Note: the PDK is modified. The flow below ran on IHP SG13G2 with a modified .lib file, in which the cells' delays, pin capacitances and power were randomly rescaled. The results are therefore not those of the original IHP SG13G2. The other PDK files (.lef, .gds, wire RC) are unchanged.

==> src/rtl/ahb_req_pkg.sv <==
// Shared AHB requester types: htrans encodings, FSM states, beat size and 1 KB page mask.
package ahb_req_pkg;

    typedef enum logic [1:0] {
        HTRANS_IDLE   = 2'b00,
        HTRANS_BUSY   = 2'b01,
        HTRANS_NONSEQ = 2'b10,
        HTRANS_SEQ    = 2'b11
    } htrans_t;

    typedef enum logic [1:0] {
        ST_IDLE,
        ST_REQ,
        ST_XFER,
        ST_LAST
    } state_t;

    localparam logic [31:0] BEAT_BYTES = 32'd4;
    localparam logic [9:0]  KB_MASK    = 10'h3FF;

    // A burst may not continue SEQ across a 1 KB page, so a page start forces NONSEQ.
    function automatic logic is_kb_start(input logic [31:0] addr);
        return (addr[9:0] & KB_MASK) == 10'h000;
    endfunction

endpackage

==> src/rtl/ahb_req_wait_timer.sv <==
// Grant-wait counter: synchronous clear, enable, saturates at 16'hFFFF, flags the MAX_WAIT step.
module ahb_req_wait_timer #(
    parameter int MAX_WAIT = 255
) (
    input  logic        clk,
    input  logic        rst,
    input  logic        clr,
    input  logic        en,
    output logic [15:0] cnt,
    output logic        hit_next
);

    localparam logic [16:0] LIMIT = 17'(MAX_WAIT);

    always_ff @(posedge clk or posedge rst) begin
        if (rst) begin
            cnt <= '0;
        end else if (clr) begin
            cnt <= '0;
        end else if (en && (cnt != 16'hFFFF)) begin
            cnt <= cnt + 16'd1;
        end
    end

    // High when the increment taken this cycle makes the count reach MAX_WAIT.
    assign hit_next = (({1'b0, cnt} + 17'd1) >= LIMIT);

endmodule

==> src/rtl/ahb_bus_requester.sv <==
// AHB bus master requester: arbitrates for the bus and issues 1..16 beat INCR bursts.
// Optional locked transfers are enabled by defining AHB_REQ_LOCK_EN.
module ahb_bus_requester
    import ahb_req_pkg::*;
#(
    parameter int MAX_WAIT = 255
) (
    input  logic        clk,
    input  logic        rst,
    input  logic        cmd_valid,
    output logic        cmd_ready,
    input  logic [31:0] cmd_addr,
    input  logic        cmd_write,
    input  logic [3:0]  cmd_len,
`ifdef AHB_REQ_LOCK_EN
    input  logic        cmd_lock,
    output logic        hlock,
`endif
    output logic        hbusreq,
    input  logic        hgrant,
    input  logic        hready,
    output logic [1:0]  htrans,
    output logic [31:0] haddr,
    output logic        hwrite,
    output logic        done,
    output logic        timeout,
    output logic [15:0] wait_cnt
);

    state_t      state;
    state_t      state_next;
    logic [31:0] addr_q;
    logic        write_q;
    logic [3:0]  rem_q;
    logic        first_q;
    logic        lock_q;

    logic        handshake;
    logic        own;
    logic        grant_lost;
    logic        lock_err;
    logic        tmr_clr;
    logic        tmr_en;
    logic        tmr_hit;

    assign handshake  = (state == ST_IDLE) && cmd_valid;
    assign own        = hgrant && hready;
    // Grant withdrawn while a non-final beat is accepted: that beat completes, the rest wait for re-grant.
    assign grant_lost = (state == ST_XFER) && hready && !hgrant && (rem_q != 4'd0);
    assign lock_err   = grant_lost && lock_q;
    assign tmr_clr    = handshake || (grant_lost && !lock_err);
    assign tmr_en     = (state == ST_REQ) && !own;

    ahb_req_wait_timer #(
        .MAX_WAIT (MAX_WAIT)
    ) u_wait_timer (
        .clk      (clk),
        .rst      (rst),
        .clr      (tmr_clr),
        .en       (tmr_en),
        .cnt      (wait_cnt),
        .hit_next (tmr_hit)
    );

    always_ff @(posedge clk or posedge rst) begin
        if (rst) begin
            state <= ST_IDLE;
        end else begin
            state <= state_next;
        end
    end

    always_comb begin
        state_next = state;
        case (state)
            ST_IDLE: begin
                if (cmd_valid) state_next = ST_REQ;
            end
            ST_REQ: begin
                if (own)          state_next = ST_XFER;
                else if (tmr_hit) state_next = ST_IDLE;
            end
            ST_XFER: begin
                if (hready) begin
                    if (rem_q == 4'd0) state_next = ST_LAST;
                    else if (lock_err) state_next = ST_IDLE;
                    else if (!hgrant)  state_next = ST_REQ;
                end
            end
            ST_LAST: begin
                if (hready) state_next = ST_IDLE;
            end
            default: state_next = ST_IDLE;
        endcase
    end

    always_ff @(posedge clk or posedge rst) begin
        if (rst) begin
            addr_q  <= '0;
            write_q <= 1'b0;
            rem_q   <= '0;
            first_q <= 1'b0;
            lock_q  <= 1'b0;
        end else begin
            case (state)
                ST_IDLE: begin
                    if (cmd_valid) begin
                        addr_q  <= cmd_addr & ~32'h3;
                        write_q <= cmd_write;
                        rem_q   <= cmd_len;
                        first_q <= 1'b1;
`ifdef AHB_REQ_LOCK_EN
                        lock_q  <= cmd_lock;
`else
                        lock_q  <= 1'b0;
`endif
                    end
                end
                ST_XFER: begin
                    if (hready) begin
                        addr_q  <= addr_q + BEAT_BYTES;
                        first_q <= !hgrant;
                        if (rem_q != 4'd0) rem_q <= rem_q - 4'd1;
                    end
                end
                default: ;
            endcase
        end
    end

    always_comb begin
        cmd_ready = 1'b0;
        hbusreq   = 1'b0;
        htrans    = HTRANS_IDLE;
        done      = 1'b0;
        timeout   = 1'b0;
        case (state)
            ST_IDLE: cmd_ready = 1'b1;
            ST_REQ: begin
                hbusreq = 1'b1;
                timeout = !own && tmr_hit;
            end
            ST_XFER: begin
                hbusreq = (rem_q != 4'd0);
                htrans  = (first_q || is_kb_start(addr_q)) ? HTRANS_NONSEQ : HTRANS_SEQ;
                timeout = lock_err;
            end
            ST_LAST: done = hready;
            default: ;
        endcase
    end

    assign haddr  = addr_q;
    assign hwrite = write_q;
`ifdef AHB_REQ_LOCK_EN
    assign hlock  = lock_q && hbusreq;
`endif

endmodule

==> config.mk <==
export PLATFORM = ihp-sg13g2
export DESIGN_NAME = ahb_bus_requester
export DESIGN_NICKNAME = d
export VERILOG_FILES = /design/src/rtl/ahb_req_pkg.sv /design/src/rtl/ahb_req_wait_timer.sv /design/src/rtl/ahb_bus_requester.sv
export SDC_FILE = /design/constraint.sdc
export NUM_CORES = 1
export LEC_CHECK = 0
export ABC_CLOCK_PERIOD_IN_PS = 4800
export CAP_MARGIN = 20
export CORE_MARGIN = 20
export CORE_UTILIZATION = 40
export CTS_CLUSTER_SIZE = 5
export DETAILED_ROUTE_END_ITERATION = 8
export DONT_BUFFER_PORTS = 1
export GPL_TIMING_DRIVEN = 0
export LIB_FILES = /design/modified/sg13g2_stdcell_typ_1p20V_25C.lib
export PLACE_DENSITY = 0.58
export SLEW_MARGIN = 10
export SYNTH_ARGS = -nofsm -noshare
export SYNTH_HDL_FRONTEND = slang
export SYNTH_SLANG_ARGS = --single-unit
==> constraint.sdc <==
create_clock -name clk -period 4.8 [get_ports clk]
set_input_delay 0.48 -clock clk [delete_from_list [all_inputs] [get_ports clk]]
set_output_delay 0.48 -clock clk [all_outputs]
set_load 0.01 [all_outputs]
==> ihp-sg13g2_excerpts/config.mk <==
# Some lines of ihp-sg13g2/config.mk
# A value set with ?= is a default, which the design's own settings replace.
export DONT_USE_CELLS += \
sg13g2_lgcp_1 \
sg13g2_sighold \
sg13g2_slgcp_1 \
sg13g2_dfrbp_2
export IO_PLACER_V ?= Metal2
export IO_PLACER_H ?= Metal3
export CORE_MARGIN ?= 17.5
export PLACE_DENSITY ?= 0.65
export MIN_ROUTING_LAYER    ?= Metal2
export MAX_ROUTING_LAYER    ?= Metal5
==> ihp-sg13g2_excerpts/tech.lef <==
# Some lines of ihp-sg13g2/lef/sg13g2_tech.lef
LAYER Metal1
  TYPE ROUTING ;
  DIRECTION HORIZONTAL ;
  PITCH 0.42 ;
  WIDTH 0.16 ;
END Metal1
LAYER Metal2
  TYPE ROUTING ;
  DIRECTION VERTICAL ;
  PITCH 0.48 ;
  WIDTH 0.20 ;
END Metal2
LAYER Metal3
  TYPE ROUTING ;
  DIRECTION HORIZONTAL ;
  PITCH 0.42 ;
  WIDTH 0.20 ;
END Metal3
LAYER Metal4
  TYPE ROUTING ;
  DIRECTION VERTICAL ;
  PITCH 0.48 ;
  WIDTH 0.20 ;
END Metal4
LAYER Metal5
  TYPE ROUTING ;
  DIRECTION HORIZONTAL ;
  PITCH 0.42 ;
  WIDTH 0.20 ;
END Metal5
# Some lines of ihp-sg13g2/lef/sg13g2_stdcell.lef
SITE CoreSite
  CLASS CORE ;
  SIZE 0.48 BY 3.78 ;
END CoreSite
==> ihp-sg13g2_excerpts/setRC.tcl <==
# Some lines of ihp-sg13g2/setRC.tcl
# kohm/um and pF/um, for estimates until the routed wires are extracted.
set_layer_rc -layer Metal2 -resistance 2.53519E-03 -capacitance 1.69121E-04
set_layer_rc -layer Metal3 -resistance 1.54329E-03 -capacitance 1.82832E-04
set_layer_rc -layer Metal4 -resistance 6.31424E-04 -capacitance 1.66454E-04
set_layer_rc -layer Metal5 -resistance 6.84051E-04 -capacitance 8.57431E-05
set_wire_rc -signal -resistance 2.07259E-03 -capacitance 1.73072E-04
set_wire_rc -clock -resistance 2.48603E-03 -capacitance 1.44812E-04
==> ihp-sg13g2_excerpts/modified/cells.lib <==
/* modified .lib (not the original values) */
/* Excerpt of the modified library that the flow read. Cells: for some kinds of gate, the type with
   the most instances after synthesis of run 1. Some cells of the worst setup path after synthesis
   of run 1 are included. Delay tables are given for some arcs of that path, cut to the rows and
   columns near its slews and loads. Where several tables fit an arc's edges, the slowest sets its
   delay; tables that set no delay on this path are left out. The other tables are samples, cut to
   their first index points. Other cells, attributes and tables are omitted. */
/* /design/modified/sg13g2_stdcell_typ_1p20V_25C.lib (modified) */
library (sg13g2_stdcell_typ_1p20V_25C) {
  delay_model : table_lookup;
  capacitive_load_unit (1,pf);
  leakage_power_unit : "1pW";
  time_unit : "1ns";
  voltage_unit : "1V";
  input_threshold_pct_fall : 50;
  input_threshold_pct_rise : 50;
  nom_voltage : 1.2;
  output_threshold_pct_fall : 50;
  output_threshold_pct_rise : 50;
  slew_lower_threshold_pct_fall : 20;
  slew_lower_threshold_pct_rise : 20;
  slew_upper_threshold_pct_fall : 80;
  slew_upper_threshold_pct_rise : 80;
  power_lut_template (POWER_7x7ds1) {
    variable_1 : input_transition_time;
    variable_2 : total_output_net_capacitance;
  }
  lu_table_template (TIMING_DELAY_7x7ds1) {
    variable_1 : input_net_transition;
    variable_2 : total_output_net_capacitance;
  }
  power_lut_template (passive_POWER_7x1ds1) {
    variable_1 : input_transition_time;
  }
  cell (sg13g2_a21oi_1) {
    area : 9.072;
    cell_leakage_power : 84.713;
    pin (Y) {
      direction : "output";
      function : "!((A1*A2)+B1)";
    }
    pin (A1) {
      direction : "input";
      capacitance : 0.00232072;
    }
    pin (A2) {
      direction : "input";
      capacitance : 0.00234811;
    }
    pin (B1) {
      direction : "input";
      capacitance : 0.00221628;
    }
  }
  cell (sg13g2_a21oi_2) {
    area : 14.5152;
    pin (Y) {
      direction : "output";
      function : "!((A1*A2)+B1)";
      timing () {
        related_pin : "B1";
        timing_sense : negative_unate;
        timing_type : combinational;
        when : "(A1 * !A2)";
        cell_fall (TIMING_DELAY_7x7ds1) {
          index_1 ("0.0186, 0.0966");
          index_2 ("0.001, 0.0468");
          values ( \
            "0.0382775, 0.141168", \
            "0.0753732, 0.229177" \
          );
        }
      }
    }
    pin (A1) {
      direction : "input";
      capacitance : 0.00447604;
    }
    pin (A2) {
      direction : "input";
      capacitance : 0.00468182;
    }
    pin (B1) {
      direction : "input";
      capacitance : 0.00434288;
    }
  }
  cell (sg13g2_and4_1) {
    area : 14.5152;
    cell_leakage_power : 112.413;
    pin (X) {
      direction : "output";
      function : "(A*B*C*D)";
      timing () {
        related_pin : "D";
        timing_sense : positive_unate;
        timing_type : combinational;
        cell_rise (TIMING_DELAY_7x7ds1) {
          index_1 ("0.0186, 0.0966");
          index_2 ("0.001, 0.0234");
          values ( \
            "0.162016, 0.258117", \
            "0.194438, 0.290984" \
          );
        }
      }
    }
    pin (A) {
      direction : "input";
      capacitance : 0.00232237;
    }
    pin (B) {
      direction : "input";
      capacitance : 0.00244587;
    }
    pin (C) {
      direction : "input";
      capacitance : 0.00244137;
    }
    pin (D) {
      direction : "input";
      capacitance : 0.00244917;
    }
  }
  cell (sg13g2_buf_1) {
    area : 7.2576;
    cell_leakage_power : 38.6109;
    pin (X) {
      direction : "output";
      function : "A";
    }
    pin (A) {
      direction : "input";
      capacitance : 0.00167491;
    }
  }
  cell (sg13g2_buf_4) {
    area : 14.5152;
    pin (X) {
      direction : "output";
      function : "A";
      timing () {
        related_pin : "A";
        timing_sense : positive_unate;
        timing_type : combinational;
        cell_fall (TIMING_DELAY_7x7ds1) {
          index_1 ("0.0186, 0.0966, 0.174");
          index_2 ("0.001, 0.0936");
          values ( \
            "0.0686891, 0.139311", \
            "0.10983, 0.181561", \
            "0.136978, 0.211003" \
          );
        }
      }
    }
    pin (A) {
      direction : "input";
      capacitance : 0.00273959;
    }
  }
  cell (sg13g2_dfrbpq_1) {
    area : 48.9888;
    cell_leakage_power : 342.046;
    pin (Q) {
      direction : "output";
      function : "IQ";
      timing () {
        related_pin : "CLK";
        timing_sense : non_unate;
        timing_type : rising_edge;
        cell_rise (TIMING_DELAY_7x7ds1) {
          index_1 ("0.0186, 0.0966");
          index_2 ("0.001, 0.0234");
          values ( \
            "0.203206, 0.288023", \
            "0.252048, 0.337613" \
          );
        }
      }
    }
    pin (CLK) {
      direction : "input";
      capacitance : 0.00224344;
      internal_power () {
        rise_power (passive_POWER_7x1ds1) {
          index_1 ("0.0186, 0.0966");
          values ( \
            "0.0102735, 0.00991427" \
          );
        }
      }
    }
    pin (D) {
      direction : "input";
      capacitance : 0.00114989;
    }
    pin (RESET_B) {
      direction : "input";
      capacitance : 0.00412019;
    }
    ff (IQ,IQN) {
      clear : "RESET_B'";
      clocked_on : "CLK";
      next_state : "D";
    }
  }
  cell (sg13g2_inv_1) {
    area : 5.4432;
    cell_leakage_power : 33.3917;
    pin (Y) {
      direction : "output";
      function : "!(A)";
      timing () {
        related_pin : "A";
        timing_sense : negative_unate;
        timing_type : combinational;
        cell_rise (TIMING_DELAY_7x7ds1) {
          index_1 ("0.0186, 0.0966");
          index_2 ("0.001, 0.0234, 0.039");
          values ( \
            "0.0271454, 0.112064, 0.169141", \
            "0.0525801, 0.16814, 0.227491" \
          );
        }
      }
    }
    pin (A) {
      direction : "input";
      capacitance : 0.00266673;
    }
  }
  cell (sg13g2_mux2_1) {
    area : 18.144;
    cell_leakage_power : 91.1454;
    pin (X) {
      direction : "output";
      function : "(!S*A0)+(S*A1)";
      timing () {
        related_pin : "A0";
        timing_sense : positive_unate;
        timing_type : combinational;
        cell_rise (TIMING_DELAY_7x7ds1) {
          index_1 ("0.0186, 0.0966");
          index_2 ("0.001, 0.0234, 0.039");
          values ( \
            "0.138417, 0.262146, 0.339918", \
            "0.200638, 0.32495, 0.402891" \
          );
        }
      }
    }
    pin (A0) {
      direction : "input";
      capacitance : 0.00244688;
    }
    pin (A1) {
      direction : "input";
      capacitance : 0.00253846;
    }
    pin (S) {
      direction : "input";
      capacitance : 0.00444427;
    }
  }
  cell (sg13g2_nand3_1) {
    area : 9.072;
    cell_leakage_power : 31.3865;
    pin (Y) {
      direction : "output";
      function : "!(A*B*C)";
      timing () {
        related_pin : "A";
        timing_sense : negative_unate;
        timing_type : combinational;
        cell_fall (TIMING_DELAY_7x7ds1) {
          index_1 ("0.0186, 0.0966, 0.174");
          index_2 ("0.001, 0.0234");
          values ( \
            "0.0579871, 0.237921", \
            "0.0916352, 0.286547", \
            "0.113036, 0.333074" \
          );
        }
      }
      internal_power () {
        related_pin : "C";
        rise_power (POWER_7x7ds1) {
          index_1 ("0.0186, 0.0966, 0.174");
          index_2 ("0.001, 0.0234");
          values ( \
            "0.00312002, 0.00313583", \
            "0.00283836, 0.00299428", \
            "0.00291781, 0.00291946" \
          );
        }
      }
    }
    pin (A) {
      direction : "input";
      capacitance : 0.00230382;
    }
    pin (B) {
      direction : "input";
      capacitance : 0.00240759;
    }
    pin (C) {
      direction : "input";
      capacitance : 0.00238334;
    }
  }
  cell (sg13g2_nor3_1) {
    area : 9.072;
    cell_leakage_power : 56.0996;
    pin (Y) {
      direction : "output";
      function : "!(A+B+C)";
    }
    pin (A) {
      direction : "input";
      capacitance : 0.00334219;
    }
    pin (B) {
      direction : "input";
      capacitance : 0.00335471;
    }
    pin (C) {
      direction : "input";
      capacitance : 0.00321762;
    }
  }
  cell (sg13g2_nor4_2) {
    area : 21.7728;
    pin (Y) {
      direction : "output";
      function : "!(A+B+C+D)";
      timing () {
        related_pin : "A";
        timing_sense : negative_unate;
        timing_type : combinational;
        cell_rise (TIMING_DELAY_7x7ds1) {
          index_1 ("0.0186, 0.0966");
          index_2 ("0.001, 0.0468, 0.078");
          values ( \
            "0.196831, 0.683422, 1.00977", \
            "0.241888, 0.729452, 1.05698" \
          );
        }
      }
    }
    pin (A) {
      direction : "input";
      capacitance : 0.00639236;
    }
    pin (B) {
      direction : "input";
      capacitance : 0.00634605;
    }
    pin (C) {
      direction : "input";
      capacitance : 0.00629599;
    }
    pin (D) {
      direction : "input";
      capacitance : 0.00614271;
    }
  }
  cell (sg13g2_o21ai_1) {
    area : 9.072;
    cell_leakage_power : 65.8528;
    pin (Y) {
      direction : "output";
      function : "!((A1+A2)*B1)";
      timing () {
        related_pin : "A1";
        timing_sense : negative_unate;
        timing_type : combinational;
        cell_rise (TIMING_DELAY_7x7ds1) {
          index_1 ("0.0186, 0.0966, 0.174");
          index_2 ("0.001, 0.0234, 0.039");
          values ( \
            "0.082215, 0.275061, 0.40711", \
            "0.117278, 0.314919, 0.447317", \
            "0.140077, 0.349031, 0.481913" \
          );
        }
      }
      internal_power () {
        related_pin : "B1";
        rise_power (POWER_7x7ds1) {
          index_1 ("0.0186, 0.0966");
          index_2 ("0.001, 0.0234");
          values ( \
            "0.00182971, 0.00238457", \
            "0.00166401, 0.00212956" \
          );
        }
      }
    }
    pin (A1) {
      direction : "input";
      capacitance : 0.00330412;
    }
    pin (A2) {
      direction : "input";
      capacitance : 0.00327379;
    }
    pin (B1) {
      direction : "input";
      capacitance : 0.00314544;
    }
  }
  cell (sg13g2_or2_1) {
    area : 9.072;
    cell_leakage_power : 68.937;
    pin (X) {
      direction : "output";
      function : "(A+B)";
      timing () {
        related_pin : "A";
        timing_sense : positive_unate;
        timing_type : combinational;
        cell_rise (TIMING_DELAY_7x7ds1) {
          index_1 ("0.0186, 0.0966, 0.174");
          index_2 ("0.001, 0.0234");
          values ( \
            "0.0817317, 0.177394", \
            "0.135619, 0.232041", \
            "0.170371, 0.268053" \
          );
        }
      }
    }
    pin (A) {
      direction : "input";
      capacitance : 0.00244406;
    }
    pin (B) {
      direction : "input";
      capacitance : 0.00227415;
    }
  }
  cell (sg13g2_tielo) {
    area : 7.2576;
    cell_leakage_power : 37.6012;
    pin (L_LO) {
      direction : "output";
      function : "0";
    }
  }
  cell (sg13g2_xnor2_1) {
    area : 14.5152;
    cell_leakage_power : 142.18;
    pin (Y) {
      direction : "output";
      function : "!(A^B)";
      timing () {
        related_pin : "A";
        timing_sense : non_unate;
        timing_type : combinational;
        cell_rise (TIMING_DELAY_7x7ds1) {
          index_1 ("0.0186, 0.0966, 0.174");
          index_2 ("0.001, 0.0234, 0.039");
          values ( \
            "0.104984, 0.359781, 0.53335", \
            "0.15814, 0.421865, 0.596136", \
            "0.191161, 0.475488, 0.651265" \
          );
        }
      }
    }
    pin (A) {
      direction : "input";
      capacitance : 0.004385;
    }
    pin (B) {
      direction : "input";
      capacitance : 0.00396888;
    }
  }
}
(results with the modified .lib)
# Word-level counts from Yosys, hierarchy flattened
# Index checks and enable logic that the tools add are counted.
[word_totals]
reg_bits = 56
in_bits = 42
elab_cells = 69
[op_classes]
n_addsub = 4
n_lt_le_gt_ge = 1
eq_ne = 10
n_mux = 26
reduce_logical = 22
[ops]
columns = ["operator", "n"]
rows = [
  ["32-bit 2-to-1 mux", 2],
  ["32-bit case mux with 2 select lines", 1],
  ["32-bit by 3-bit adder with 32-bit output, second input constant", 1],
  ["16-bit 2-to-1 mux", 2],
  ["16-bit by 1-bit adder with 17-bit output, second input constant", 1],
  ["17-bit by 8-bit greater-or-equal comparator with 1-bit output, second input constant", 1],
  ["16-bit by 1-bit adder with 16-bit output, second input constant", 1],
  ["2-bit 2-to-1 mux", 8],
  ["16-bit != test, second input constant", 1],
  ["4-bit 2-to-1 mux", 3],
  ["10-bit logical NOT", 1],
  ["1-bit logical AND", 8],
  ["2-bit case mux with 4 select lines", 1],
  ["4-bit case mux with 2 select lines", 1],
  ["1-bit 2-to-1 mux", 6],
  ["2-bit != test, second input constant", 3],
  ["5-bit AND reduction", 1],
  ["2-bit equality test, second input constant", 2],
  ["4-bit logical NOT", 1],
  ["1-bit case mux with 2 select lines", 2],
  ["4-bit AND reduction", 1],
  ["2-bit nonzero test", 2],
  ["4-bit nonzero test", 1],
  ["4-bit by 1-bit subtractor with 4-bit output, second input constant", 1],
  ["9 further kinds", 11],
]

# Longest topological paths before layout
# Gate-level depths: netlist of run 1.
[logic_depth]
depth_word = 6
mapped_depth = 8
mapped_depth_nobuf = 6

# Modules after synthesis
# Synthesis of run 1 repeated with hierarchy kept, for this count alone.
[unflattened]
cells_unflattened = 434
area_unflattened_um2 = 6255.3
[modules_own_cells]
columns = ["module", "instances", "cells_per_inst", "area_per_inst_um2", "seq_area_each_um2"]
rows = [
  ["ahb_bus_requester", 1, 326, 4613.3, 1861.6],
  ["ahb_req_wait_timer", 1, 108, 1642.0, 783.8],
]

# Worst setup path after synthesis of run 1
# No wires, ideal clock.
[synth_timing]
path_kind = "register to register"
start = "reg addr_q[5], in the netlist haddr[5]"
end = "reg addr_q[31], in the netlist haddr[31]"
t_arrival_ns = 1.790
required_time_ns = 4.624
path_slack_ns = 2.833
path_stages_with_launch = 9
n_path_buf = 3
synth_period_minus_slack_ns = 1.967
path_cell_list = "dfrbpq_1 -> buf_8 -> and4_1 -> buf_8 -> nand3_1 -> buf_4 -> nor4_2 -> a21o_1 -> a21oi_2"
[synth_via]
elab_chain_len = 3
[synth_lines]
columns = ["element", "line_no", "source"]
rows = [
  ["from (decl)", "ahb_bus_requester.sv:32", "logic [31:0] addr_q;"],
  ["from (signal assigned)", "ahb_bus_requester.sv:108", "addr_q <= cmd_addr & ~32'h3;"],
  ["from (signal assigned)", "ahb_bus_requester.sv:121", "addr_q <= addr_q + BEAT_BYTES;"],
  ["32-bit by 3-bit adder with 32-bit output", "ahb_bus_requester.sv:121", ""],
  ["32-bit 2-to-1 mux", "ahb_bus_requester.sv:120", "if (hready) begin"],
  ["32-bit case mux with 2 select lines", "ahb_bus_requester.sv:105", "case (state)"],
]
# Every way passes these cells. The select of a mux whose other input is x is not followed.
# A chain may end at the register's enable or synchronous reset.

# Worst setup path after layout of run 1
[layout_timing]
start = "reg state[1]"
end = "out done"
[layout_via]
elab_chain_len = 2
[layout_lines]
columns = ["element", "line_no", "source"]
rows = [
  ["from (decl)", "ahb_bus_requester.sv:30", "state_t state;"],
  ["from (signal assigned)", "ahb_bus_requester.sv:69", "state <= state_next;"],
  ["2-bit equality test", "ahb_bus_requester.sv:137", "case (state)"],
  ["1-bit 2-to-1 mux", "ahb_bus_requester.sv:137", ""],
  ["to (decl)", "ahb_bus_requester.sv:25", "output logic done,"],
]
# Every way passes these cells.

# Use of the excerpt's cells after synthesis of run 1
[synth_cells_by_type]
columns = ["lib_cell", "n", "total_area_um2"]
rows = [
  ["dfrbpq_1", 54, 2645.4],
  ["o21ai_1", 47, 426.4],
  ["buf_1", 39, 283.0],
  ["nand3_1", 33, 299.4],
  ["a21oi_1", 30, 272.2],
  ["nor3_1", 28, 254.0],
  ["inv_1", 21, 114.3],
  ["and4_1", 10, 145.2],
  ["mux2_1", 7, 127.0],
  ["nor4_2", 5, 108.9],
  ["a21oi_2", 4, 58.1],
  ["buf_4", 4, 58.1],
  ["or2_1", 4, 36.3],
  ["xnor2_1", 1, 14.5],
  ["tielo", 1, 7.3],
  ["other types (20)", 160, 1668.9],
  ["all cells", 448, 6518.8],
]

# Slew, load and delay along the worst setup path after synthesis of run 1
# No wires, ideal clock.
[synth_path_start]
path_kind = "register to register"
launch_clk_at_ns = 0.0000
[synth_path_arcs]
columns = ["lib_cell", "pins", "edge_in_out", "input_transition_ns", "fanout", "load_pF", "cell_delay_ns"]
rows = [
  ["dfrbpq_1", "CLK to Q", "rise to rise", 0.0000, 2, 0.0164, 0.2499],
  ["buf_8", "A to X", "rise to rise", 0.0994, 6, 0.0158, 0.1105],
  ["and4_1", "D to X", "rise to rise", 0.0278, 1, 0.0064, 0.1892],
  ["buf_8", "A to X", "rise to rise", 0.0604, 7, 0.0178, 0.0910],
  ["nand3_1", "A to Y", "rise to fall", 0.0268, 1, 0.0026, 0.0747],
  ["buf_4", "A to X", "fall to fall", 0.0671, 4, 0.0197, 0.1086],
  ["nor4_2", "A to Y", "fall to rise", 0.0347, 10, 0.0259, 0.4708],
  ["a21o_1", "A1 to X", "rise to rise", 0.5067, 1, 0.0044, 0.4228],
  ["a21oi_2", "B1 to Y", "rise to fall", 0.0897, 1, 0.0012, 0.0726],
]
[synth_path_end]
t_arrival_ns = 1.7902
required_time_ns = 4.6236
path_slack_ns = 2.8334

(results with the modified .lib)
==> flow_results.org, run 1 <==
** Worst setup path
- The largest single stage delay on the critical path is 260 ps.
- Data arrival at the endpoint of the critical path :: 2150 ps
- Critical path peak fanout :: 8
- Grouping stages by cell kind, the critical path spends the most delay in buffers and inverters.
- At the worst endpoint, the required time is 4320 ps.
- Worst path buffer plus inverter count :: 7
- The worst setup path is launched from a flop.
- CP endpoint kind :: primary output
- Critical path class :: reg2out
- Chain of cells forming the critical path :: buf_2 -> buf_1 -> buf_1 -> buf_1 -> buf_1 -> buf_1 -> buf_1 -> and3_1
- By instance count, the cell type seen most on the critical path is sg13g2_buf_1.
- Among all stages on the critical path, the largest delay is contributed by sg13g2_buf_1.

** Power
- IR analysis of the VDD net gives a maximum drop of 0.006229 V.
- Overall power of the completed layout :: 0.001783 W
- Power spread over the standard cell area amounts to 258.7 nW/um2.
- Reported leakage power :: 367.8 nW

** STA
- TNS Setup :: 0 ps
- At the pin with the least slew margin, the transition time is 847.2 ps.
- The final max-slew violation count came to 0.
- Count of final hold-check violations :: 0
- Min setup slack post-route :: 2169 ps
- The worst path uses 54.82% of the clock period.
- Setup violators final :: 0
- Unrepaired setup endpoints after global routing :: no
- Fmax :: 0.3800 GHz
- The number of max-fanout violations in the final report was 0.
- Worst-case headroom to the max-slew limit :: 66.21%
- On the final layout, the worst clock skew is 5.590 ps.
- Time the final worst path needs with I/O delays and setup :: 2631 ps

** Placed design
- During placement, the flow inserted port buffers numbering 0.
- Final estimated routing congestion in global placement :: 0.5224
- At the placement stage, the worst setup path has a slack of 2010 ps.
- Summed over all nets, the half-perimeter wirelength after detailed placement is 13690 um.

** Yosys
- Number of instances in the synthesized netlist :: 448
- Of the synthesized area, sequential elements account for 40.58%.
- Compound-Gate Fraction of Synth Area :: 16.25%
- The portion of synthesized area spent on multiplexers is 1.948%.
- Summed over its instances, the top area cell type makes up 40.58% of the synthesized netlist area.
- By area, the combinational part of the netlist is dominated by simple AND/OR/NAND/NOR gates.
- In this run the mean area of a mapped cell was 14.55 um2.
- Synth Register Bits :: 54
- Largest area contributor in the synthesized netlist :: sg13g2_dfrbpq_1
- Synthesized-area fraction occupied by xor and xnor cells :: 0.2227%
- The synthesized netlist occupies a cell area of 6519 um2.
- Count of different cell masters after synthesis :: 35
- The synthesized netlist devotes 30.84% of its cell area to simple gates.
- Ranked by total cell area, the synthesized netlist is headed by sg13g2_dfrbpq_1, sg13g2_o21ai_1, sg13g2_nand3_1.
- Synth Warn # :: 1

** Routing
- Total number of vias :: 3434
- In the detailed route, the total length drawn on Metal4 is 684 um.
- Routed length on Metal2 :: 8266 um
- Post-route antenna net violation count :: 0
- Total DRC errors in the routed layout :: 0
- First-iteration detailed-routing DRC count :: 160
- Wirelength, routed :: 17360 um
- After detailed routing, the average wire length per cell comes to 35.35 um.
- Detail Route Metal3 WL :: 8340 um
- Using the TritonRoute via totals, the vias-per-cell ratio works out to 6.994.
- The first TritonRoute pass finished after 4 iterations.

** Global routing
- The number of global-route vias before repair is 3414.
- The number of antenna violations at the first check in global routing came to 0.
- Entering global routing, the biggest net connects 9 pins.
- The total overflow left after global routing is 0.
- Global Route Usage Sum :: 8.202%
- First-pass GRT wire length :: 25270 um

** Worst hold path
- The tightest min-delay check is of the in2reg type.

** Floorplan
- The floorplan step set the die width to 167.7 um.
- The design received a total of 0 well taps at floorplan.
- Cell Rows :: 33
- The floorplan step set the die height to 167.7 um.
- The core region is 15870 um2.
- The die covers 28110 um2.
- Starting utilization of the core area :: 41.09%
- Count of boundary I/O pins :: 97

** Run status
- The flow ran to the end, and the final reports show no timing, DRC or antenna violations.

** CTS
- Post-CTS repair changed the size of 0 cells.
- After clock tree synthesis, the flow added hold-fix buffers numbering 0.
- Number of buffers inserted during clock tree synthesis :: 9
- Worst-Skew Late Latency :: 250 ps
- Post-CTS setup-driven buffer insertion count :: 0
- TritonCTS built the clock tree.
- No sink is reached through more buffers than the 2 on the longest clock path.
- CTS placed an instance of sg13g2_buf_4 at the clock tree root.
- After clock tree synthesis, the clock-pin slew on the worst setup and hold paths is 50 ps.
- Number of sinks on the clock net :: 54
- CTS built an H-tree with a depth of 3.

** Run
- Max-cap violations in this run came to 0.

** Layout
- The repair_antennas step left the layout with diodes totalling 0.
- The area growth from synthesis to layout is 5.733%.
- Proportion of layout cells with a drive suffix above 1 :: 8.554%
- For this run, the post-layout net count is 533.
[per-stage QoR]
stage / hold slack, ps / utilization, % / cell area [um2] / instances
floorplan: 384.4 / - / 6526 / 449
global placement: 405.0 / 41.13 / 6526 / 449
detailed placement: 412.9 / 42.55 / 6751 / 480
CTS: 349.7 / 43.44 / 6893 / 491
global route: 343.3 / 43.44 / 6893 / 491
finish: 359.9 / 43.44 / 6893 / 491
[cell usage after synthesis (all sizes together)]
| cell | instances |
|---|---|
| and4 | 10 |
| nand2b | 13 |
| tielo | 1 |
| dfrbpq | 54 |
| a21o | 9 |
| nand2 | 24 |
| nor2 | 24 |
| xnor2 | 1 |
| nand3 | 33 |
| buf | 57 |
| a22oi | 8 |
| or4 | 1 |
| nor4 | 11 |
| and2 | 9 |
| nand3b | 7 |
| nor3 | 31 |
| or3 | 3 |
| nor2b | 7 |
| mux2 | 7 |
| inv | 21 |
| o21ai | 47 |
| a221oi | 7 |
| or2 | 4 |
| a21oi | 34 |
| and3 | 11 |
| nand4 | 14 |
[power by group]
group          switching, W  total [W]  internal (W)
combinational      0.000405   0.000704      0.000299
sequential         0.000132   0.000914      0.000782
clock             0.0000917   0.000166     0.0000736
total              0.000628    0.00178       0.00115
[flip-flops by register name, summed over array words and instances (netlist names)]
name              cells
first_q               1
haddr                30
hwrite                1
rem_q                 4
state                 2
u_wait_timer.cnt     16
[layout by cell type (no fill, tap or decap)]
cell and instances:
sg13g2_inv_1 23, sg13g2_xnor2_1 1, sg13g2_buf_1 70, sg13g2_nand3_1 33, sg13g2_buf_4 13, sg13g2_nor4_2 5, sg13g2_or4_1 1, sg13g2_and2_1 9
sg13g2_tielo 2, sg13g2_a221oi_1 7, sg13g2_or3_1 3, sg13g2_nand2b_1 13, sg13g2_nor3_2 3, sg13g2_nor4_1 6, sg13g2_or2_1 4, sg13g2_a21oi_2 4
sg13g2_and4_1 10, sg13g2_nor2_1 24, sg13g2_buf_2 9, sg13g2_a22oi_1 8, sg13g2_a21oi_1 30, sg13g2_nand2_2 1, sg13g2_nor2b_2 1, sg13g2_o21ai_1 47
sg13g2_nor2b_1 6, sg13g2_nand4_1 14, sg13g2_nor3_1 28, sg13g2_and3_1 10, sg13g2_mux2_1 7, sg13g2_nand3b_1 7, sg13g2_nand2_1 23, sg13g2_and3_2 1
sg13g2_a21o_1 9, sg13g2_buf_8 5, sg13g2_dfrbpq_1 54
[layer usage]
layer / up-vias / part of all wire (%) / track usage, %
Metal1: 1712 / - / -
Metal2: 1601 / 48 / 19.11
Metal3: 114 / 48 / 14.05
Metal4: 7 / 3.9 / 0.2263
Metal5: - / 0.39 / 0
[cell families (layout without fill, tap and decap cells)]
family,Yosys count,after routing
and+or+nand+nor,202,202
muxes,7,7
buffers and inverters,78,120
other,1,2
AOI/OAI and AO/OA,105,105
xor gates and xnor gates,1,1
DFF,54,54
[path summary, 6_finish.rpt]
kind,from,to,slack [ps],depth (start not counted)
worst max register to register,state[0],u_wait_timer.cnt[12],2210,9
min in group asynchronous,rst,haddr[8],680,2
worst max-delay path,state[1],done,2170,8
worst min register to register,rem_q[2],rem_q[2],440,2
worst min-delay path,cmd_addr[2],haddr[2],360,2
max in group asynchronous,rst,haddr[12],3530,4
[cell type report]
class                      count  area, um2
buffer                        57      540.7
clock buffer                   9      130.6
clock inverter                 2      10.89
fill                        1028       8974
inverter                      21      114.3
multi-input combinational    315       3211
sequential                    54       2645
tie                            2      14.52
timing repair buffer          31      225.0
Power figures use the tool's default switching activity.
==> run 2: changes to the inputs <==
--- a/config.mk
+++ b/config.mk
@@ -5,7 +5,8 @@
 export SDC_FILE = /design/constraint.sdc
 export NUM_CORES = 1
 export LEC_CHECK = 0
-export ABC_CLOCK_PERIOD_IN_PS = 4800
+export ABC_AREA = 1
+export ABC_CLOCK_PERIOD_IN_PS = 2200
 export CAP_MARGIN = 20
 export CORE_MARGIN = 20
 export CORE_UTILIZATION = 40
@@ -14,7 +15,7 @@
 export DONT_BUFFER_PORTS = 1
 export GPL_TIMING_DRIVEN = 0
 export LIB_FILES = /design/modified/sg13g2_stdcell_typ_1p20V_25C.lib
-export PLACE_DENSITY = 0.58
+export PLACE_DENSITY = 0.61
 export SLEW_MARGIN = 10
 export SYNTH_ARGS = -nofsm -noshare
 export SYNTH_HDL_FRONTEND = slang
==> constraint.sdc (replaced) <==
create_clock -name clk -period 2.2 [get_ports clk]
set_input_delay 0.22 -clock clk [delete_from_list [all_inputs] [get_ports clk]]
set_output_delay 0.22 -clock clk [all_outputs]
set_load 0.01 [all_outputs]
(results with the modified .lib)
==> run 2 against run 1 <==
Effect of this change:
- the run now ends with negative setup slack unresolved
- sequential power rose by 120%
- global-route usage grew 0.76 points
- setup slack got worse by 3200 ps
- routed wire length down 2.7%
- first-iteration DRC count grew 6.9%
- via count is 3.5% higher
- non-clock buffer count increased by 63
- critical path type is now reg2reg
- largest cell class unchanged
==> flow_results.org, run 2 <==
** Global routing
- The number of antenna violations at the first check in global routing came to 0.
- Entering global routing, the biggest net connects 9 pins.
- Global Route Usage Sum :: 8.967%
- Via count of the first global-routing pass :: 3617
- The first global-routing pass estimated 26080 um of wire.
- The total overflow left after global routing is 0.

** STA
- Setup repair after global routing could not meet its margin everywhere.
- The final max-slew violation count was 0.
- The clock arrives with 6.287 ps of skew.
- Setup violators final :: 37
- Transition time of the tightest slew-check pin :: 355.3 ps
- The number of max-fanout violations in the final report was 0.
- Counting I/O delays and the setup requirement, the final critical path takes 3237 ps.
- Fmax :: 0.3090 GHz
- Fraction of the cycle the final worst path needs :: 147.1%
- TNS Setup :: -25460 ps
- The worst pin sits at a relative slew slack of 85.83%.
- The hold violation total from the final report was 0.
- In the post-route analysis, the smallest setup slack over all paths is -1037 ps.

** Floorplan
- 97 I/O pins were placed.
- The total area inside the core boundary comes to 14120 um2.
- The floorplan step defined a die boundary enclosing 25900 um2.
- The die is 161.0 um tall.
- The die is 161.0 um wide.
- Cell Rows :: 31
- Well tap count :: 0
- Starting utilization of the core area :: 41.45%

** Routing
- Iteration count of the initial detailed-routing pass :: 4
- Post-route antenna net violation count :: 0
- After the first detailed-routing iteration, the DRC count stood at 171.
- Routed length per instance :: 29.53 um
- Uppermost signal routing layer after detailed routing :: Metal5
- The detailed router placed 3554 vias in this run.
- In the routed layout, each cell is associated on average with a via count of 6.213.
- After detailed routing, the number of remaining DRC violations is 0.
- Wire segments on Metal3 add up to 6873 um in the final route.
- Routed length on Metal2 :: 8854 um
- After detailed routing, the total wire length is 16890 um.
- Routed length on Metal4 :: 1161 um

** Yosys
- Synth Warn # :: 1
- Netlist area before placement :: 5851 um2
- Ranked by total cell area, the synthesized netlist is headed by sg13g2_dfrbpq_1, sg13g2_o21ai_1, sg13g2_nand2_1.
- The top cell type by area accounts for 45.21% of the synthesized area.
- The synthesized netlist contains 27 unique library cells.
- Post-Syn Area per Cell :: 13.93 um2
- Synth Register Bits :: 54
- Most instantiated library cell after synthesis :: sg13g2_inv_1
- Number of instances in the synthesized netlist :: 420
- Part of the Yosys area used for sequential elements :: 45.21%
- Largest area contributor in the synthesized netlist :: sg13g2_dfrbpq_1
- Commonest cells post-synth :: sg13g2_inv_1, sg13g2_o21ai_1, sg13g2_nand2_1
- For this run, the leading register cell type out of synthesis is sg13g2_dfrbpq_1.

** Layout
- The layout has 842 filler cells.
- Area Growth Syn to Fin :: 25.61%
- The top cell types in the final layout, fill and taps aside, are sg13g2_buf_1, sg13g2_o21ai_1, sg13g2_inv_1.
- The multi-input combinational cells in the finished layout cover a total of 2760 um2.
- Most common library cell in the layout ignoring fill and taps :: sg13g2_buf_1
- The repair_antennas step left the layout with diodes totalling 0.
- Measured on the finished design, the core utilization comes to 52.06%.
- The finished layout holds 572 standard cells, fillers aside.
- Number of nets at the end of the flow :: 609
- Cells with a size suffix above 1 make up 16.78% of the layout.
- The register with the most flip-flops in the layout has 30 of them.
- Across the whole layout, storage elements account for 2656 um2.

** Power
- VDD sags by at most 0.007373 V.
- Power Dens Cells :: 526.6 nW/um2
- Reported leakage power :: 284.2 nW

** CTS
- The longest clock path from root to sink contains 2 buffers.
- CTS Hold Buffers Added :: 0
- Worst-Skew Late Latency :: 250 ps
- The cell sitting at the root of the clock tree is a sg13g2_buf_4.
- Number of sinks on the clock net :: 54
- Count of H-tree levels built during CTS :: 3
- Buffers inserted during clock tree synthesis total 9.
- Clock-pin slew was measured on the worst setup and hold paths at 60 ps.
- TritonCTS clock tree :: done

** Worst setup path
- Reg-to-reg setup timing slack :: -1040 ps
- The critical path in this run is classified as reg2reg.
- Data on the critical path is required at its endpoint by 2300 ps.
- CP endpoint kind :: flop
- Data on the critical path arrives at its endpoint at 3340 ps.
- In this run the worst path has a maximum fanout of 6.
- STA classifies the critical path startpoint as a flop.

** Placed design
- Cell total after placement :: 444
- Number of port buffers :: 0
- At the end of routability-driven placement, the weighted congestion stood at 0.5289.
- DP Wirelength :: 11090 um
- OpenSTA, run right after detailed placement, puts the worst setup slack at -1848 ps.

** Run
- Max-capacitance violation count :: 0

** Run status
- The flow ran to the end, but the final reports show violations.
- Violated checks :: negative setup slack

** Worst hold path
- Hold Path Class :: in2reg
==> run 2: changes by cell type after synthesis, sizes merged, moves of 10 or more <==
cell and delta:
inv +55, nand2 +48, buf -41, a21oi -32, nor3 -29, o21ai +25
a21o +18, xnor2 +13, nand3 -12, and4 -10, nor4 -10
==> run 2: routing by layer <==
metal	vias up	GRT usage, %
Metal1	1714	-
Metal5	-	0
Metal4	2	1.017
Metal2	1655	23.70
Metal3	183	12.62
==> run 2: path summary, 6_finish.rpt <==
path,start,to,cells after the start
max in group asynchronous,rst,haddr[10],4
max,haddr[2],haddr[30],25
min in group asynchronous,rst,rem_q[1],2
min reg2reg,rem_q[2],rem_q[2],2
min,cmd_write,hwrite,1
max reg2reg,haddr[2],haddr[30],25
==> run 2: power breakdown <==
part           switching (W)  total (W)  internal, W
Clock               0.000208   0.000395     0.000187
Sequential          0.000333    0.00205      0.00172
Combinational       0.000758    0.00142     0.000663
Total                0.00130    0.00387      0.00257
==> run 2: layout make-up <==
| class | instances | area share (%) |
|---|---|---|
| tie | 2 | 0.1975 |
| multi-input combinational | 273 | 37.55 |
| inverter | 76 | 6.196 |
| buffer | 15 | 2.098 |
| clock inverter | 2 | 0.1481 |
| clock buffer | 14 | 2.271 |
| sequential | 54 | 36.14 |
| timing repair buffer | 136 | 15.40 |
==> run 2: critical path: stages, from the launching register on <==
cell and delay, ps:
sg13g2_dfrbpq_2 310, sg13g2_nand3_1 180, sg13g2_inv_2 80, sg13g2_nand4_1 200
sg13g2_inv_2 90, sg13g2_nand4_1 190, sg13g2_inv_2 70, sg13g2_nand4_1 190
sg13g2_inv_1 80, sg13g2_nand4_1 190, sg13g2_inv_1 80, sg13g2_nand4_1 170
sg13g2_inv_1 80, sg13g2_nand4_1 120, sg13g2_buf_2 130, sg13g2_inv_2 40
sg13g2_nand4_1 100, sg13g2_buf_2 130, sg13g2_buf_8 80, sg13g2_nor2_2 90
sg13g2_buf_2 130, sg13g2_nand2_2 80, sg13g2_nand2_2 50, sg13g2_nand3_1 120
sg13g2_nand2b_2 70, sg13g2_nand2_2 50
==> run 2: what timing repair did <==
| item | 4_1_cts | 5_1_grt |
|---|---|---|
| pin swaps | 21 | 25 |
| setup buffers | 152 | 37 |
| resized for setup | 38 | 31 |
| setup endpoints to repair | 44 | 51 |
==> run 2: cell families after synthesis <==
| kind of cell | synth area share [%] |
|---|---|
| flops | 45.21 |
| mux | 1.550 |
| simple gates | 19.97 |
| xor+xnor | 3.473 |
| other cells | 0.1240 |
| compound gates | 19.75 |
| buf+inv | 9.923 |
==> run 2: through the flow <==
stage	cell area [um2]	total power (W)	hold WS, ps
finish	7350	0.003871	185.0
global route	7350	0.004133	159.8
CTS	7385	0.003841	173.5
detailed placement	6102	0.003245	387.0
global placement	5935	0.003150	361.8
floorplan	5935	0.002819	345.0
==> run 3: changes to the inputs <==
--- a/config.mk
+++ b/config.mk
@@ -19,4 +19,5 @@
 export SLEW_MARGIN = 10
 export SYNTH_ARGS = -nofsm -noshare
 export SYNTH_HDL_FRONTEND = slang
+export SYNTH_HIERARCHICAL = 1
 export SYNTH_SLANG_ARGS = --single-unit
(results with the modified .lib)
==> run 3 against run 2 <==
Effect of this change:
- the flow still finishes with violations (negative setup slack)
- synthesized cell count increased by 11%
- core utilization increased by 0.80 points
- final cell count increased by 14%
- first-iteration DRC count increased by 79%
- register-to-register slack improved by 90 ps
- die area increased by 3.9%
- clock skew decreased by 1.2 ps
- sequential share of layout area decreased by 2.6 points
- non-clock buffer count increased by 40
- design area increased by 7.7%
- sequential cell count unchanged
- via count increased by 14%
==> flow_results.org, run 3 <==
** Layout
- Final cell utilization of the core :: 52.86%
- Area Growth Syn to Fin :: 28.66%
- Of the cells placed in the final design, the portion with a size suffix greater than 1 is 15.31%.
- In the final design database the tool counted 690 nets.
- 0 antenna diodes ended up in the layout.
- Most common library cell in the layout ignoring fill and taps :: sg13g2_buf_1
- Flip-flop count of the largest register, all copies and words added :: 30
- Leaving out fill and tap cells, the most frequent cells in the layout are sg13g2_buf_1, sg13g2_o21ai_1, sg13g2_inv_1.

** Run status
- Violated checks :: negative setup slack
- Run status :: finished, violations left

** Placed design
- DP Wirelength :: 11820 um
- At the end of routability-driven placement, the weighted congestion stood at 0.5188.
- Number of port buffers :: 0

** Routing
- In this run, the number of DRC markers left after iteration 0 of detailed routing was 306.
- Routed length per instance :: 27.83 um
- Vias per std cell :: 6.213
- Post-route antenna net violation count :: 0
- Before antenna repair, the detailed router went through 5 iterations.
- Wirelength, routed :: 18180 um
- After detailed routing, the number of remaining DRC violations is 0.
- Total number of vias :: 4057

** Yosys
- By area the synthesized netlist is led by sg13g2_dfrbpq_1, sg13g2_o21ai_1, sg13g2_nand2_1.
- Sorting the synthesized cells by how often they occur yields sg13g2_nand2_1, sg13g2_o21ai_1, sg13g2_inv_1.
- For this run, the register share of the synthesized area comes to 42.99%.
- Netlist area before placement :: 6154 um2
- Counting distinct cell types in the post-synthesis netlist gives 28.
- In this run the biggest area consumer among cell types represents 42.99% of the synthesized area.
- Synth Warn # :: 4
- Post-Syn Area per Cell :: 13.18 um2
- Most instantiated library cell after synthesis :: sg13g2_nand2_1
- Top_reg_cell synth :: sg13g2_dfrbpq_1
- In this run, synthesis produced a sequential element count of 54.
- Number of instances in the synthesized netlist :: 467
- The largest total area in the synthesized netlist belongs to sg13g2_dfrbpq_1.

** Worst setup path
- The startpoint identified for the worst register-to-register timing path is haddr[2].
- WP data required :: 2310 ps
- Data arrival at the endpoint of the critical path :: 3260 ps
- Destination of the worst register-to-register timing path :: haddr[30]
- Counting cells, the worst reg-to-reg path comes to 27.
- The setup check on the worst reg-to-reg path leaves a slack of -950 ps.
- Critical path peak fanout :: 5
- The worst setup path is of the reg2reg kind.
- STA classifies the critical path endpoint as a flop.
- The worst setup path is launched from a flop.

** Global routing
- The number of global-route vias before repair is 4064.
- First-pass GRT wire length :: 28230 um
- Largest net degree at the start of global routing :: 9
- Leftover overflow at the end of global routing :: 0
- Antenna violations before repair :: 0
- Global routing used 9.505% of the available tracks.

** STA
- Setup repair after global routing could not meet its margin everywhere.
- Count of final hold-check violations :: 0
- Fraction of the cycle the final worst path needs :: 143.2%
- The number of max-fanout violations in the final report was 0.
- Worst-case headroom to the max-slew limit :: 76.60%
- Setup violations remaining at the end of the flow were counted as 34.
- The routed design could run at a clock period as short as 3151 ps.
- The final max-slew violation count was 0.
- Based on the critical path, the design can be clocked at up to 0.3174 GHz.
- Across the routed clock network, the largest skew measured is 5.050 ps.
- After layout, the worst setup slack is -950.9 ps.
- For the pin with the worst max-slew slack, the measured transition is 586.8 ps.

** CTS
- Number of sinks on the clock net :: 54
- The root buffer cell chosen for the clock tree is sg13g2_buf_4.
- Number of buffers inserted during clock tree synthesis :: 9
- TritonCTS built the clock tree.
- Clock transition time at the flip-flop clock pins of the worst setup and hold paths :: 60 ps
- Worst-Skew Late Latency :: 260 ps
- The clock tree synthesis step divided the H-tree into 3 levels.
- The longest clock path from root to sink contains 2 buffers.

** Worst hold path
- Hold Path Depth :: 2
- Hold EP :: rem_q[3]
- The path class of the tightest hold or removal check is in2reg.
- Startpoint of the worst hold path :: cmd_len[3]

** Floorplan
- The die is 164.0 um tall.
- The floorplan step set the die width to 164.0 um.
- Starting utilization of the core area :: 41.09%
- The design received a total of 0 well taps at floorplan.
- The region available for standard cell placement spans 14980 um2.
- The die covers 26910 um2.
- The floorplan has 32 rows.
- Count of boundary I/O pins :: 97

** Power
- Power comes to 0.004056 W.
- Power spread over the standard cell area amounts to 512.3 nW/um2.
- Reported leakage power :: 298.2 nW
- Maximum VDD drop :: 0.01436 V

** Run
- Across the run, the number of max-cap violations was 0.
## run 3: routing by layer
metal	global-route usage (%)	wire length [um]	vias to the layer above
Metal2	24.69	9192	1850
Metal3	13.19	7203	252
Metal4	1.727	1747	6
Metal5	0	32	-
Metal1	-	-	1949
## run 3: cells by family (layout without fill, tap and decap cells)
logic type | count (synthesis) | after routing | synth area share, %
other | 1 | 2 | 0.1179
buffers and inverters | 105 | 290 | 10.67
flip-flops | 54 | 54 | 42.99
multiplexers | 3 | 3 | 0.9140
AO/OA/AOI/OAI | 101 | 101 | 16.06
XOR/XNOR | 10 | 10 | 2.359
AND/OR/NAND/NOR | 193 | 193 | 26.89
## run 3: worst max path at each step
stage,start,end
after floorplan,haddr[2],haddr[29]
after global placement,haddr[2],haddr[29]
after detailed placement,haddr[2],haddr[29]
after CTS,haddr[2],haddr[30]
after global routing,haddr[2],haddr[30]
final,haddr[2],haddr[30]
## run 3: per-stage QoR
stage	hold slack [ps]	cell area, um2	TNS, ps	std cells	setup WS [ps]
floorplan	345.0	6180	-5399	468	-738.9
global placement	360.2	6180	-15340	468	-1333
detailed placement	371.0	6390	-22090	497	-1418
CTS	156.2	7938	-14000	681	-858.3
global route	150.1	7918	-27940	653	-1252
finish	167.0	7918	-20260	653	-950.9
## run 3: power by group
group          total (W)  internal (W)  switching [W]
sequential       0.00206       0.00173       0.000327
combinational    0.00161      0.000726       0.000885
clock           0.000389      0.000187       0.000202
total            0.00406       0.00264        0.00141
## run 3: layout make-up
class | instances | area [um2]
tie cells | 2 | 14.52
clock inverters | 2 | 10.89
flip-flops and latches | 54 | 2658
plain buffers | 22 | 190.5
fillers | 872 | 7062
repair buffers | 169 | 1415
multi-input cells | 307 | 2952
inverters | 83 | 509.8
clock buffers | 14 | 166.9
## run 3: critical path, stage by stage (launching register included)
cell and delay (ps):
sg13g2_dfrbpq_2 310, sg13g2_nand2_2 90, sg13g2_inv_2 50, sg13g2_nand4_1 140, sg13g2_inv_2 70, sg13g2_nand4_1 150, sg13g2_inv_2 80, sg13g2_nand4_1 110
sg13g2_buf_2 130, sg13g2_inv_2 40, sg13g2_nand4_1 100, sg13g2_buf_2 130, sg13g2_inv_2 40, sg13g2_nand4_1 190, sg13g2_inv_2 80, sg13g2_nand4_1 110
sg13g2_buf_2 130, sg13g2_inv_4 40, sg13g2_nand4_1 110, sg13g2_buf_2 140, sg13g2_inv_4 40, sg13g2_nand4_1 110, sg13g2_buf_2 150, sg13g2_buf_1 80
sg13g2_o21ai_1 90, sg13g2_nand3_1 130, sg13g2_nand2b_1 100, sg13g2_o21ai_1 60
## run 3: what timing repair did
item / 4_1_cts / 5_1_grt
pin swaps: 19 / 20
setup buffers: 194 / 26
setup endpoints to repair: 48 / 44
resized for setup: 39 / 46
hold buffers: 0 / 0
